File: src/rtl/eei_batch_ctrl_if.sv
// Snapshot-regfile request channel between the batch sequencer (master)
// and the snapshot regfile (slave).
interface eei_batch_ctrl_if #(
  parameter int unsigned RS_MAX = 8
);

  logic                     sreg_req;
  logic [6:0]               sreg_funct7;
  logic [4:0]               sreg_batch_start;
  logic [4:0]               sreg_batch_len;
  logic [RS_MAX-1:0][31:0]  sreg_rs_val;
  logic                     sreg_ack;
  logic                     sreg_error;
  logic [RS_MAX-1:0][31:0]  sreg_rd_val;

  modport master (
    output sreg_req,
    output sreg_funct7,
    output sreg_batch_start,
    output sreg_batch_len,
    output sreg_rs_val,
    input  sreg_ack,
    input  sreg_error,
    input  sreg_rd_val
  );

  modport slave (
    input  sreg_req,
    input  sreg_funct7,
    input  sreg_batch_start,
    input  sreg_batch_len,
    input  sreg_rs_val,
    output sreg_ack,
    output sreg_error,
    output sreg_rd_val
  );

endinterface

File: src/rtl/eei_batch_ctrl.sv
// Batch sequencer: gathers a contiguous GPR run for a snapshot save, or
// scatters snapshot data back into the GPRs for a restore, issuing one
// batched request to the snapshot regfile per command.
module eei_batch_ctrl #(
  parameter int unsigned RS_MAX = 8,
  parameter int unsigned RP     = 2,
  parameter int unsigned WP     = 1
) (
  input  logic                  clk_i,
  input  logic                  rst_i,
  input  logic                  req_i,
  output logic                  req_ready_o,
  input  logic [6:0]            req_funct7_i,
  input  logic [4:0]            req_start_i,
  input  logic [4:0]            req_len_i,
  output logic                  done_o,
  output logic                  error_o,
  output logic [RP-1:0][4:0]    gpr_rd_addr_o,
  input  logic [RP-1:0][31:0]   gpr_rd_data_i,
  output logic [WP-1:0]         gpr_we_o,
  output logic [WP-1:0][4:0]    gpr_wr_addr_o,
  output logic [WP-1:0][31:0]   gpr_wr_data_o,
  eei_batch_ctrl_if.master      sreg
);

  localparam logic [6:0] F7_SAVE    = 7'b0000000;
  localparam logic [6:0] F7_RESTORE = 7'b1000000;
  localparam logic [5:0] RP_STEP    = 6'(RP);
  localparam logic [5:0] WP_STEP    = 6'(WP);

  typedef enum logic [2:0] {
    S_IDLE,
    S_GATHER,
    S_ISSUE,
    S_SCATTER,
    S_DONE
  } state_e;

  state_e                  state_q, state_d;
  logic [6:0]              funct7_q;
  logic [4:0]              start_q;
  logic [4:0]              len_q;
  logic [5:0]              idx_q, idx_d;
  logic                    err_q, err_d;
  logic [RS_MAX-1:0][31:0] buf_q;
  logic                    accept;
  logic                    capture;
  logic [5:0]              len_ext;
  logic [5:0]              range_end;

  assign len_ext   = {1'b0, len_q};
  assign range_end = {1'b0, req_start_i} + {1'b0, req_len_i};

  assign sreg.sreg_funct7      = funct7_q;
  assign sreg.sreg_batch_start = start_q;
  assign sreg.sreg_batch_len   = len_q;
  assign sreg.sreg_rs_val      = buf_q;

  // Next-state, handshake and completion outputs
  always_comb begin
    state_d       = state_q;
    idx_d         = idx_q;
    err_d         = err_q;
    accept        = 1'b0;
    capture       = 1'b0;
    req_ready_o   = 1'b0;
    done_o        = 1'b0;
    error_o       = 1'b0;
    sreg.sreg_req = 1'b0;
    case (state_q)
      S_IDLE: begin
        req_ready_o = 1'b1;
        if (req_i) begin
          accept = 1'b1;
          idx_d  = '0;
          err_d  = 1'b0;
          if (req_len_i == 5'd0) begin
            state_d = S_DONE;
          end else if ((32'(req_len_i) > RS_MAX) || (range_end > 6'd32)) begin
            state_d = S_DONE;
            err_d   = 1'b1;
          end else if (req_funct7_i == F7_SAVE) begin
            state_d = S_GATHER;
          end else begin
            state_d = S_ISSUE;
          end
        end
      end
      S_GATHER: begin
        idx_d = idx_q + RP_STEP;
        if ((idx_q + RP_STEP) >= len_ext) begin
          state_d = S_ISSUE;
        end
      end
      S_ISSUE: begin
        sreg.sreg_req = 1'b1;
        if (sreg.sreg_ack) begin
          if (sreg.sreg_error) begin
            state_d = S_DONE;
            err_d   = 1'b1;
          end else if (funct7_q == F7_RESTORE) begin
            state_d = S_SCATTER;
            idx_d   = '0;
            capture = 1'b1;
          end else begin
            state_d = S_DONE;
          end
        end
      end
      S_SCATTER: begin
        idx_d = idx_q + WP_STEP;
        if ((idx_q + WP_STEP) >= len_ext) begin
          state_d = S_DONE;
        end
      end
      S_DONE: begin
        done_o  = 1'b1;
        error_o = err_q;
        state_d = S_IDLE;
      end
      default: state_d = S_IDLE;
    endcase
  end

  // GPR read addresses for the current gather slice; idle ports read x0
  always_comb begin
    for (int unsigned p = 0; p < RP; p++) begin
      gpr_rd_addr_o[p] = '0;
      if ((state_q == S_GATHER) && ((idx_q + 6'(p)) < len_ext)) begin
        gpr_rd_addr_o[p] = start_q + 5'(idx_q + 6'(p));
      end
    end
  end

  // GPR write ports for the current scatter slice; x0 target consumes its slot without writing
  always_comb begin
    for (int unsigned w = 0; w < WP; w++) begin
      gpr_we_o[w]      = 1'b0;
      gpr_wr_addr_o[w] = '0;
      gpr_wr_data_o[w] = '0;
      if ((state_q == S_SCATTER) && ((idx_q + 6'(w)) < len_ext)) begin
        gpr_wr_addr_o[w] = start_q + 5'(idx_q + 6'(w));
        gpr_we_o[w]      = (gpr_wr_addr_o[w] != 5'd0);
        for (int unsigned i = 0; i < RS_MAX; i++) begin
          if ((idx_q + 6'(w)) == 6'(i)) begin
            gpr_wr_data_o[w] = buf_q[i];
          end
        end
      end
    end
  end

  // State, command latch and operand buffer
  always_ff @(posedge clk_i or posedge rst_i) begin
    if (rst_i) begin
      state_q  <= S_IDLE;
      idx_q    <= '0;
      err_q    <= 1'b0;
      funct7_q <= '0;
      start_q  <= '0;
      len_q    <= '0;
      buf_q    <= '0;
    end else begin
      state_q <= state_d;
      idx_q   <= idx_d;
      err_q   <= err_d;
      if (accept) begin
        funct7_q <= req_funct7_i;
        start_q  <= req_start_i;
        len_q    <= req_len_i;
        buf_q    <= '0;
      end
      if (state_q == S_GATHER) begin
        for (int unsigned i = 0; i < RS_MAX; i++) begin
          for (int unsigned p = 0; p < RP; p++) begin
            if (((idx_q + 6'(p)) == 6'(i)) && (6'(i) < len_ext)) begin
              buf_q[i] <= gpr_rd_data_i[p];
            end
          end
        end
      end
      // Entries beyond len stay zero so sreg_rs_val never exposes stale data
      if (capture) begin
        for (int unsigned i = 0; i < RS_MAX; i++) begin
          buf_q[i] <= (6'(i) < len_ext) ? sreg.sreg_rd_val[i] : '0;
        end
      end
    end
  end

endmodule

File: src/flat_wrapper.sv
// flat-port wrapper written by rule: the top's interface ports become plain ports
module eei_batch_ctrl_flat 
#(
  parameter int unsigned RS_MAX = 8,
  parameter int unsigned RP     = 2,
  parameter int unsigned WP     = 1
)
  (clk_i, rst_i, req_i, req_ready_o, req_funct7_i, req_start_i, req_len_i, done_o, error_o, gpr_rd_addr_o, gpr_rd_data_i, gpr_we_o, gpr_wr_addr_o, gpr_wr_data_o, sreg_sreg_req, sreg_sreg_funct7, sreg_sreg_batch_start, sreg_sreg_batch_len, sreg_sreg_rs_val, sreg_sreg_ack, sreg_sreg_error, sreg_sreg_rd_val);
  eei_batch_ctrl_if #(.RS_MAX(RS_MAX)) sreg_i ();
  input  logic clk_i;
  input  logic rst_i;
  input  logic req_i;
  output logic req_ready_o;
  input  logic [6:0] req_funct7_i;
  input  logic [4:0] req_start_i;
  input  logic [4:0] req_len_i;
  output logic done_o;
  output logic error_o;
  output logic [RP-1:0][4:0] gpr_rd_addr_o;
  input  logic [RP-1:0][31:0] gpr_rd_data_i;
  output logic [WP-1:0] gpr_we_o;
  output logic [WP-1:0][4:0] gpr_wr_addr_o;
  output logic [WP-1:0][31:0] gpr_wr_data_o;
  output wire logic [$bits(sreg_i.sreg_req)-1:0] sreg_sreg_req;
  output wire logic [$bits(sreg_i.sreg_funct7)-1:0] sreg_sreg_funct7;
  output wire logic [$bits(sreg_i.sreg_batch_start)-1:0] sreg_sreg_batch_start;
  output wire logic [$bits(sreg_i.sreg_batch_len)-1:0] sreg_sreg_batch_len;
  output wire logic [$bits(sreg_i.sreg_rs_val)-1:0] sreg_sreg_rs_val;
  input wire logic [$bits(sreg_i.sreg_ack)-1:0] sreg_sreg_ack;
  input wire logic [$bits(sreg_i.sreg_error)-1:0] sreg_sreg_error;
  input wire logic [$bits(sreg_i.sreg_rd_val)-1:0] sreg_sreg_rd_val;
  assign sreg_sreg_req = sreg_i.sreg_req;
  assign sreg_sreg_funct7 = sreg_i.sreg_funct7;
  assign sreg_sreg_batch_start = sreg_i.sreg_batch_start;
  assign sreg_sreg_batch_len = sreg_i.sreg_batch_len;
  assign sreg_sreg_rs_val = sreg_i.sreg_rs_val;
  assign sreg_i.sreg_ack = sreg_sreg_ack;
  assign sreg_i.sreg_error = sreg_sreg_error;
  assign sreg_i.sreg_rd_val = sreg_sreg_rd_val;
  eei_batch_ctrl #(.RS_MAX(RS_MAX), .RP(RP), .WP(WP)) u_core (.clk_i(clk_i), .rst_i(rst_i), .req_i(req_i), .req_ready_o(req_ready_o), .req_funct7_i(req_funct7_i), .req_start_i(req_start_i), .req_len_i(req_len_i), .done_o(done_o), .error_o(error_o), .gpr_rd_addr_o(gpr_rd_addr_o), .gpr_rd_data_i(gpr_rd_data_i), .gpr_we_o(gpr_we_o), .gpr_wr_addr_o(gpr_wr_addr_o), .gpr_wr_data_o(gpr_wr_data_o), .sreg(sreg_i));
endmodule
File: config.mk
export PLATFORM = asap7
export DESIGN_NAME = eei_batch_ctrl_flat
export DESIGN_NICKNAME = d
export VERILOG_FILES = /design/src/rtl/eei_batch_ctrl_if.sv /design/src/rtl/eei_batch_ctrl.sv /design/src/flat_wrapper.sv
export SDC_FILE = /design/constraint.sdc
export NUM_CORES = 1
export LEC_CHECK = 0
export ABC_CLOCK_PERIOD_IN_PS = 1770
export BUFFER_PORTS_ARGS = -buffer_cell BUFx2_ASAP7_75t_R
export CAP_MARGIN = 20
export CELL_PAD_IN_SITES_DETAIL_PLACEMENT = 1
export CELL_PAD_IN_SITES_GLOBAL_PLACEMENT = 2
export CORE_UTILIZATION = 37
export CORNER = TC
export DETAILED_ROUTE_END_ITERATION = 12
export PLACE_DENSITY_LB_ADDON = 0.2
export SYNTH_ARGS = -nofsm -noshare
export SYNTH_HDL_FRONTEND = slang
export SYNTH_SLANG_ARGS = --single-unit
File: constraint.sdc
# times in ps, capacitances in fF
create_clock -name clk_i -period 1770 [get_ports clk_i]
set_clock_uncertainty 20 [all_clocks]
set_input_delay 354 -clock clk_i [delete_from_list [all_inputs] [get_ports clk_i]]
set_output_delay 354 -clock clk_i [all_outputs]
set_load 1 [all_outputs]
### After elaboration in Yosys (flattened, before gate mapping)

Cells that the tools add are included.
Widths: inputs -> output; s select.

| cells by class | value |
|---|---|
| reductions and logical operators | 31 |
| add/subtract/negate cells | 5 |
| $lt $le $gt $ge | 14 |
| divide/modulo/power cells | 0 |
| $mul | 0 |
| bitwise gates (word level) | 0 |
| equality and inequality tests | 26 |
| mux-type cells | 71 |
| shift operators | 0 |

Operator list:

| cell | count |
|---|---|
| $mux 32 | 33 |
| $mux 256 | 3 |
| $eq 6x3->1 const B | 8 |
| $eq 6x2->1 const B | 4 |
| $mux 3 | 8 |
| $mux 6 | 4 |
| $pmux 6 s4 | 1 |
| $lt 3x5->1 const A | 4 |
| $logic_and 1x1->1 | 19 |
| $mux 1 | 16 |
| $mux 5 | 3 |
| $eq 6x1->1 const B | 2 |
| $ge 6x5->1 | 2 |
| $logic_not 6->1 | 2 |
| $lt 6x5->1 | 2 |
| $pmux 3 s4 | 1 |
| $add 5x5->5 | 2 |
| $lt 1x5->1 const A | 2 |
| $lt 2x5->1 const A | 2 |
| $ne 2x2->1 const B | 4 |
| $reduce_and 4->1 | 2 |
| $eq 7x7->1 const B | 1 |
| $logic_not 7->1 | 1 |
| $add 5x5->6 | 1 |
| 17 further kinds | 20 |

| word-level totals | value |
|---|---|
| memory bits (writable) | 0 |
| bits in registers | 283 |
| bits in read-only memories | 0 |
| output and inout bits | 325 |
| memories kept | 0 |
| logic and storage cells | 161 |
| input bits | 342 |
| latch bits | 0 |

### Depth between registers and ports, before layout

Gate-level depths: netlist of the first run.

| logic depth | value |
|---|---|
| depth after elaboration | 10 |
| mapped depth | 11 |

### Worst setup path after synthesis of the first run

Ideal clock, no wire load.

| path | value |
|---|---|
| kind | reg-to-output |
| start point | reg u_core.idx_q[1] |
| end point | out gpr_rd_addr_o[9] in the netlist's numbering |
| buffers on the path | 4 |
| cell stages (with the launch flop) | 12 |
| path slack | 969.4 ps |
| data required time | 1,396.0 ps |
| data arrival time | 426.6 ps |
| cell sequence | DFFASRHQNx1 BUFx2 BUFx2 BUFx2 BUFx2 AO21x1 AO221x1 FAx1 FAx1 XOR2x2 XNOR2x2 AND4x1 |

RTL lines:

| what | line | source |
|---|---|---|
| from (decl) | eei_batch_ctrl.sv:43 | `logic [5:0] idx_q, idx_d;` |
| from (signal assigned) | eei_batch_ctrl.sv:165 | `idx_q <= idx_d;` |
| to (decl) | flat_wrapper.sv:19 | `output logic [RP-1:0][4:0] gpr_rd_addr_o;` |

==> metrics.txt, run 1 <==
status finished, final reports clean; H-tree lvl count 1; hold path startpoint u_core.err_q$_DFFE_PP0P_; FP Rows 107; Comb power frac 0.610; post-synthesis sequential area ratio 0.3409; DRC Markers 0; setup ws final 762.7 ps; Reg power frac 0.243; Die Y 31.16 um; cell area after synthesis 314.7 um2; MaxCap Viol Count 0; post-synthesis xor/xnor area fraction 0.01130; hold path endpoint u_core.err_q$_DFFE_PP0P_; Max Clk Rate 992.7 MHz; Top cell by count, worst path BUFx3; Synth area leader DFFASRHQNx1; Area growth syn-to-layout 19.13%; wl on M2 5118 um; Least-Margin Pin Slew 303.6 ps; Synth top cells by count 431 x AO21x1, 302 x AND3x1, 295 x INVx1; clock-pin slew on the worst setup and hold paths 19 ps; CORE AREA 840.9 um2; TNS Setup 0 ps; Clock Latency Late Sink 92 ps; RePlAce Congestion 0.6423; count of cell types in the netlist 44; Global Route Usage Sum 0.1890; DIE AREA 971.1 um2; n_diodes 0; Sw Ratio 0.4521; routed length on M3 7328 um; startpoint types register; I/O pin count 667; IO Port Bufs 666; Hold Crit Class register to register; maximum fanout along the worst path 44; fin crit share 0.5691; synthesized area per cell 0.1260 um2; Routed M4 length 2781 um; Syn. warnings 1; cell family with the largest share of critical-path delay buffers and inverters; R2R depth 8; VDD IR-drop max 1.396 mV; Num CTS Buffers 19; Die W 31.16 um; Primary FF master, synth DFFASRHQNx1; power per cell area 2929 nW/um2; Reg2Reg Setup Slack 1141 ps; vias in the first global route 28,790; worst r2r src u_core.idx_q[1]$_DFFE_PP0P_; max-slew violation count 0; Routed WL per cell 4.566 um; P_sw 496.4 uW; fin cells 3,522; asr flop ratio synth 1.000; simple-gate share of the synthesized area 0.1772; WL final 16,080 um; adder-cell area share of the yosys netlist 0.004309; Setup Crit Path Kind register to output port; share of the synthesized area in the top cell type 0.3409; endpoints failing hold 0; P_int 601.3 uW; final setup violation count 0; clock share of power 0.146; Worst EP arrival 633 ps; post-CTS setup buffers 0; worst rel slew slack 0.05115; Seq cells post-synth 283; largest stage delay on the critical path 140 ps; largest family of logic cells by synthesized area compound AO/OA/AOI/OAI gates; first-pass iteration count of the detailed router 5; CTS sink count 283; pre-CTS setup slack 885.7 ps; Starting Density 0.3742; count leader, synth AO21x1; Syn Inst Count 2,498; first-pass GRT wire length 21,400 um; gr ovfl total 0; WP buf/inv 4; Final min period 1007 ps; RSZ-0062 raised after global routing false; post-DP HPWL 11,480 um; uppermost layer routed M6; fin nets 3,590; pin count of the biggest net entering global routing 210; Pleak 313.2 nW; hold path cells 2; share of cells above drive strength 1 0.3605; vias per cell 9.589; clk root buf BUFx8; crit end category output port; Req. time, crit path 1396 ps; reg-to-reg endpoint u_core.sreg.sreg_rs_val[186]$_DFF_PP0_; clock buffer depth 3; worst path cell trace INVx2 > BUFx3 > OA211x2 > OR3x1 > OR2x2 > BUFx3 > AOI21x1 > BUFx2; drt initial violations 930; PostCTS Resize Cnt 0; remaining antenna violation count 0; Placed Cells 3,486; cts hold-fix bufs 0; slowest stage cell, crit path DFFASRHQNx1; via total after detailed routing 33,770; Compound-Gate Fraction of Synth Area 0.3599; top cells by area in the synthesized netlist DFFASRHQNx1 34%, AO21x1 12%, AND3x1 8.4%; Layout fillers 5,805; CTS tree done
==> cell families after synthesis <==
family | Yosys count
flip-flops | 283
AO/OA/AOI/OAI | 1008
adder cells (fa/ha/maj) | 7
AND/OR/NAND/NOR | 621
XOR/XNOR | 22
buffers and inverters | 556
other | 1
==> metal layers <==
metal  global-route usage  vias up
M1                      -    10390
M6               0.005128        0
M5                0.05271       20
M3                 0.3678     4043
M4                0.09750      638
M7                      0        -
M2                 0.4082    18680
==> tightest hold or removal path, cell delays in order (launching register included) <==
cell	delay (ps)
DFFASRHQNx1	58
AO32x1	23
INVx1	7
==> how the worst max path moves through the flow <==
stage	slack, ps	cells after the start	to	startpoint
after floorplan	613	1	u_core.err_q$_DFFE_PP0P_	rst_i
after global placement	890	8	gpr_wr_data_o[13]	u_core.idx_q[2]$_DFFE_PP0P_
after detailed placement	886	8	gpr_wr_data_o[13]	u_core.idx_q[2]$_DFFE_PP0P_
after CTS	785	8	gpr_wr_data_o[13]	u_core.idx_q[2]$_DFFE_PP0P_
after global routing	755	8	gpr_wr_data_o[13]	u_core.idx_q[1]$_DFFE_PP0P_
final	763	8	gpr_wr_data_o[21]	u_core.idx_q[1]$_DFFE_PP0P_
==> layout make-up <==
class / instances / area [um2] / area share
Clock inverter: 4 / 0.3208 / 0.0008556
Tap cell: 268 / 7.815 / 0.02085
Sequential cell: 283 / 107.3 / 0.2862
Timing Repair Buffer: 702 / 53.10 / 0.1416
Tie cell: 283 / 12.38 / 0.03302
Clock buffer: 29 / 7.086 / 0.01890
Inverter: 295 / 12.98 / 0.03461
Multi-Input combinational cell: 1658 / 173.9 / 0.4639
==> power groups by stage <==
stage | Clock, mW | Combinational, mW | Sequential [mW]
after floorplan | 0 | 0.500 | 0.245
after global placement | 0 | 0.646 | 0.268
after detailed placement | 0 | 0.651 | 0.269
after CTS | 0.159 | 0.654 | 0.265
after global routing | 0.164 | 0.686 | 0.269
final | 0.161 | 0.670 | 0.267
==> through the flow <==
step | utilization | power (mW) | hold slack, ps | instance area, um2
finish | 0.4458 | 1.098 | 54.29 | 374.9
global route | 0.4458 | 1.119 | 57.55 | 374.9
CTS | 0.4443 | 1.078 | 55.25 | 373.6
detailed placement | 0.4355 | 0.9199 | 55.50 | 366.2
global placement | 0.4355 | 0.9140 | 54.20 | 366.2
floorplan | - | 0.7449 | 49.01 | 327.0
==> registers in the layout, indices dropped and copies added, names as in the netlist <==
name	count
u_core.err_q	1
u_core.idx_q	6
u_core.sreg.sreg_batch_len	5
u_core.sreg.sreg_batch_start	5
u_core.sreg.sreg_funct7	7
u_core.sreg.sreg_rs_val	256
u_core.state_q	3
==> cell usage in the layout (no fill, tap or decap), drive strengths merged, types with 5 or more instances in the layout <==
| cell | instances |
|---|---|
| BUF | 731 |
| AO21 | 431 |
| AND3 | 302 |
| INV | 299 |
| DFFASRHQN | 283 |
| TIEHI | 283 |
| AO22 | 227 |
| AO32 | 191 |
| AND2 | 186 |
| OA33 | 33 |
| AOI21 | 33 |
| OA222 | 30 |
| OR2 | 27 |
| NAND2 | 26 |
| OA21 | 26 |
| NOR2 | 24 |
| OR3 | 17 |
| XNOR2 | 16 |
| OA211 | 13 |
| AND4 | 12 |
| OR4 | 10 |
| AO221 | 8 |
| OR5 | 6 |
| XOR2 | 6 |
| FA | 6 |
| NAND3 | 5 |
| AND5 | 5 |
Power figures use the tool's default switching activity.
==> inputs of run 2 (changes only) <==
--- a/config.mk
+++ b/config.mk
@@ -5,12 +5,12 @@
 export SDC_FILE = /design/constraint.sdc
 export NUM_CORES = 1
 export LEC_CHECK = 0
-export ABC_CLOCK_PERIOD_IN_PS = 1770
+export ABC_CLOCK_PERIOD_IN_PS = 820
 export BUFFER_PORTS_ARGS = -buffer_cell BUFx2_ASAP7_75t_R
 export CAP_MARGIN = 20
 export CELL_PAD_IN_SITES_DETAIL_PLACEMENT = 1
 export CELL_PAD_IN_SITES_GLOBAL_PLACEMENT = 2
-export CORE_UTILIZATION = 37
+export CORE_UTILIZATION = 31
 export CORNER = TC
 export DETAILED_ROUTE_END_ITERATION = 12
 export PLACE_DENSITY_LB_ADDON = 0.2
==> constraint.sdc (replaced) <==
# times in ps, capacitances in fF
create_clock -name clk_i -period 820 [get_ports clk_i]
set_clock_uncertainty 20 [all_clocks]
set_input_delay 164 -clock clk_i [delete_from_list [all_inputs] [get_ports clk_i]]
set_output_delay 164 -clock clk_i [all_outputs]
set_load 1 [all_outputs]
==> run 2 against run 1 <==
Net effect:
- wire length barely moved
- sequential power rose by 110%
- via count fell by 1.6%
- count of clock-buffer cells in the layout did not move
- non-clock buffer count rose by 3
- critical path type unchanged
- largest power group unchanged
==> metrics.txt, run 2 (synthesis results as in run 1) <==
Final Power 2.374 mW; FP Rows 117; Num CTS Buffers 20; Req. time, crit path 636 ps; footprint of the multi-input gates 173.9 um2; via total after detailed routing 33,220; clock share of power 0.152; Layout fillers 6,343; PostCTS Resize Cnt 0; CTS sink count 283; Setup Crit Path Kind register to output port; Clock Latency Late Sink 95 ps; Die Y 33.86 um; first-pass iteration count of the detailed router 4; hold path cells 2; vias per cell 9.351; first-pass GRT wire length 21,490 um; CORE AREA 1005 um2; I/O pin count 667; status finished, final reports clean; fin nets 3,594; Starting Density 0.3132; Sw Ratio 0.4491; H-tree lvl count 1; storage element area 107.3 um2; P_int 1.307 mW; share of cells above drive strength 1 0.3617; fin cells 3,553; M3 Use GR 0.2913; Final min period 776.5 ps; DIE AREA 1147 um2; commonest non-fill, non-tap cell in the layout BUFx2; M2 Usage GRT 0.3773; Die W 33.86 um; Hold Crit Class register to register; n_diodes 0; leading cell types in the layout, fill and taps excluded 670 x BUFx2, 431 x AO21x1, 302 x AND3x1; gr ovfl total 0; gr busiest metal M2; Util after Layout 0.3747; IO Port Bufs 666; Area growth syn-to-layout 19.63%; clock-pin slew on the worst setup and hold paths 18 ps; cts hold-fix bufs 0; Largest register FFs 256; power per cell area 6305 nW/um2; CTS tree done; Routed WL per cell 4.522 um; clk root buf BUFx8; Least-Margin Pin Slew 306.6 ps; clock buffer depth 3; Reg power frac 0.236; MaxCap Viol Count 0; remaining antenna violation count 0; crit end category output port; WL final 16,070 um; RePlAce Congestion 0.6302; final setup violation count 0; max-slew violation count 0; pin count of the biggest net entering global routing 160; Global Route Usage Sum 0.1593; pre-CTS setup slack 160.2 ps; RSZ-0062 raised after global routing false; worst rel slew slack 0.04200; drt initial violations 760; R2R depth 8; fin crit share 0.9470; Comb power frac 0.612; M4 usage 0.08252; P_sw 1.066 mW; Pleak 314.7 nW; VDD IR-drop max 3.104 mV; setup ws final 43.50 ps; Max Clk Rate 1288 MHz; startpoint types register; Worst EP arrival 593 ps; post-DP HPWL 11,710 um; maximum fanout along the worst path 38; endpoints failing hold 0; vias in the first global route 28,490; post-CTS setup buffers 0; Placed Cells 3,515; TNS Setup 0 ps; DRC Markers 0
-- run 2: cell count changes in the layout (fill, tap and decap cells not counted) --
cell     previous run  this run
INVx3               2         1
BUFx3              29        27
BUFx16f            16        18
INVx4               3         6
BUFx6f              2         8
BUFx8               6         5
BUFx10              5         4
BUFx24              3         2
INVx8               0         1
-- run 2: stage by stage --
stage                     hold slack, ps  area [um2]
after global routing               54.18       376.5
after detailed placement           51.71       367.6
after global placement             51.52       367.6
after CTS                          51.47       375.6
final                              51.60       376.5
after floorplan                    49.01       327.0
-- run 2: worst paths after layout --
kind                                             start                                endpoint  slack [ps]
max in group asynchronous                        rst_i  u_core.sreg.sreg_rs_val[233]$_DFF_PP0_         496
hold / removal                u_core.err_q$_DFFE_PP0P_                u_core.err_q$_DFFE_PP0P_          52
setup / recovery           u_core.idx_q[2]$_DFFE_PP0P_                       gpr_wr_data_o[23]          43
min in group asynchronous                        rst_i   u_core.sreg.sreg_rs_val[88]$_DFF_PP0_          67
setup reg to reg           u_core.idx_q[1]$_DFFE_PP0P_  u_core.sreg.sreg_rs_val[186]$_DFF_PP0_         234
hold reg to reg               u_core.err_q$_DFFE_PP0P_                u_core.err_q$_DFFE_PP0P_          52
-- run 2: final cells by class --
cell class | count | share of cell area
multi-input combinational | 1658 | 0.4620
tie | 283 | 0.03288
tap | 293 | 0.02269
clock inverter | 7 | 0.001588
sequential | 283 | 0.2850
timing repair buffer | 705 | 0.1417
clock buffer | 29 | 0.01952
inverter | 295 | 0.03462
-- run 2: worst max-delay path, cell delays in order (launching register included) --
cell and delay, ps:
DFFASRHQNx1 129, INVx1 64, OA211x2 58, OA21x2 25
OR3x1 29, OR2x2 26, BUFx6f 28, AOI21x1 45
BUFx2 30
-- run 2: per-layer routing --
layer  up-vias  wire length, um
M1       10400                -
M2       18920             5891
M3        3395             6923
M4         501             2619
M5           6              630
M6           0                1
M7           -                0
-- run 2: power groups by stage --
stage	logic, mW	clock network (mW)	registers (mW)
floorplan	1.08	0	0.528
global placement	1.42	0	0.565
detailed placement	1.42	0	0.564
CTS	1.43	0.363	0.557
global route	1.50	0.376	0.565
finish	1.45	0.362	0.560
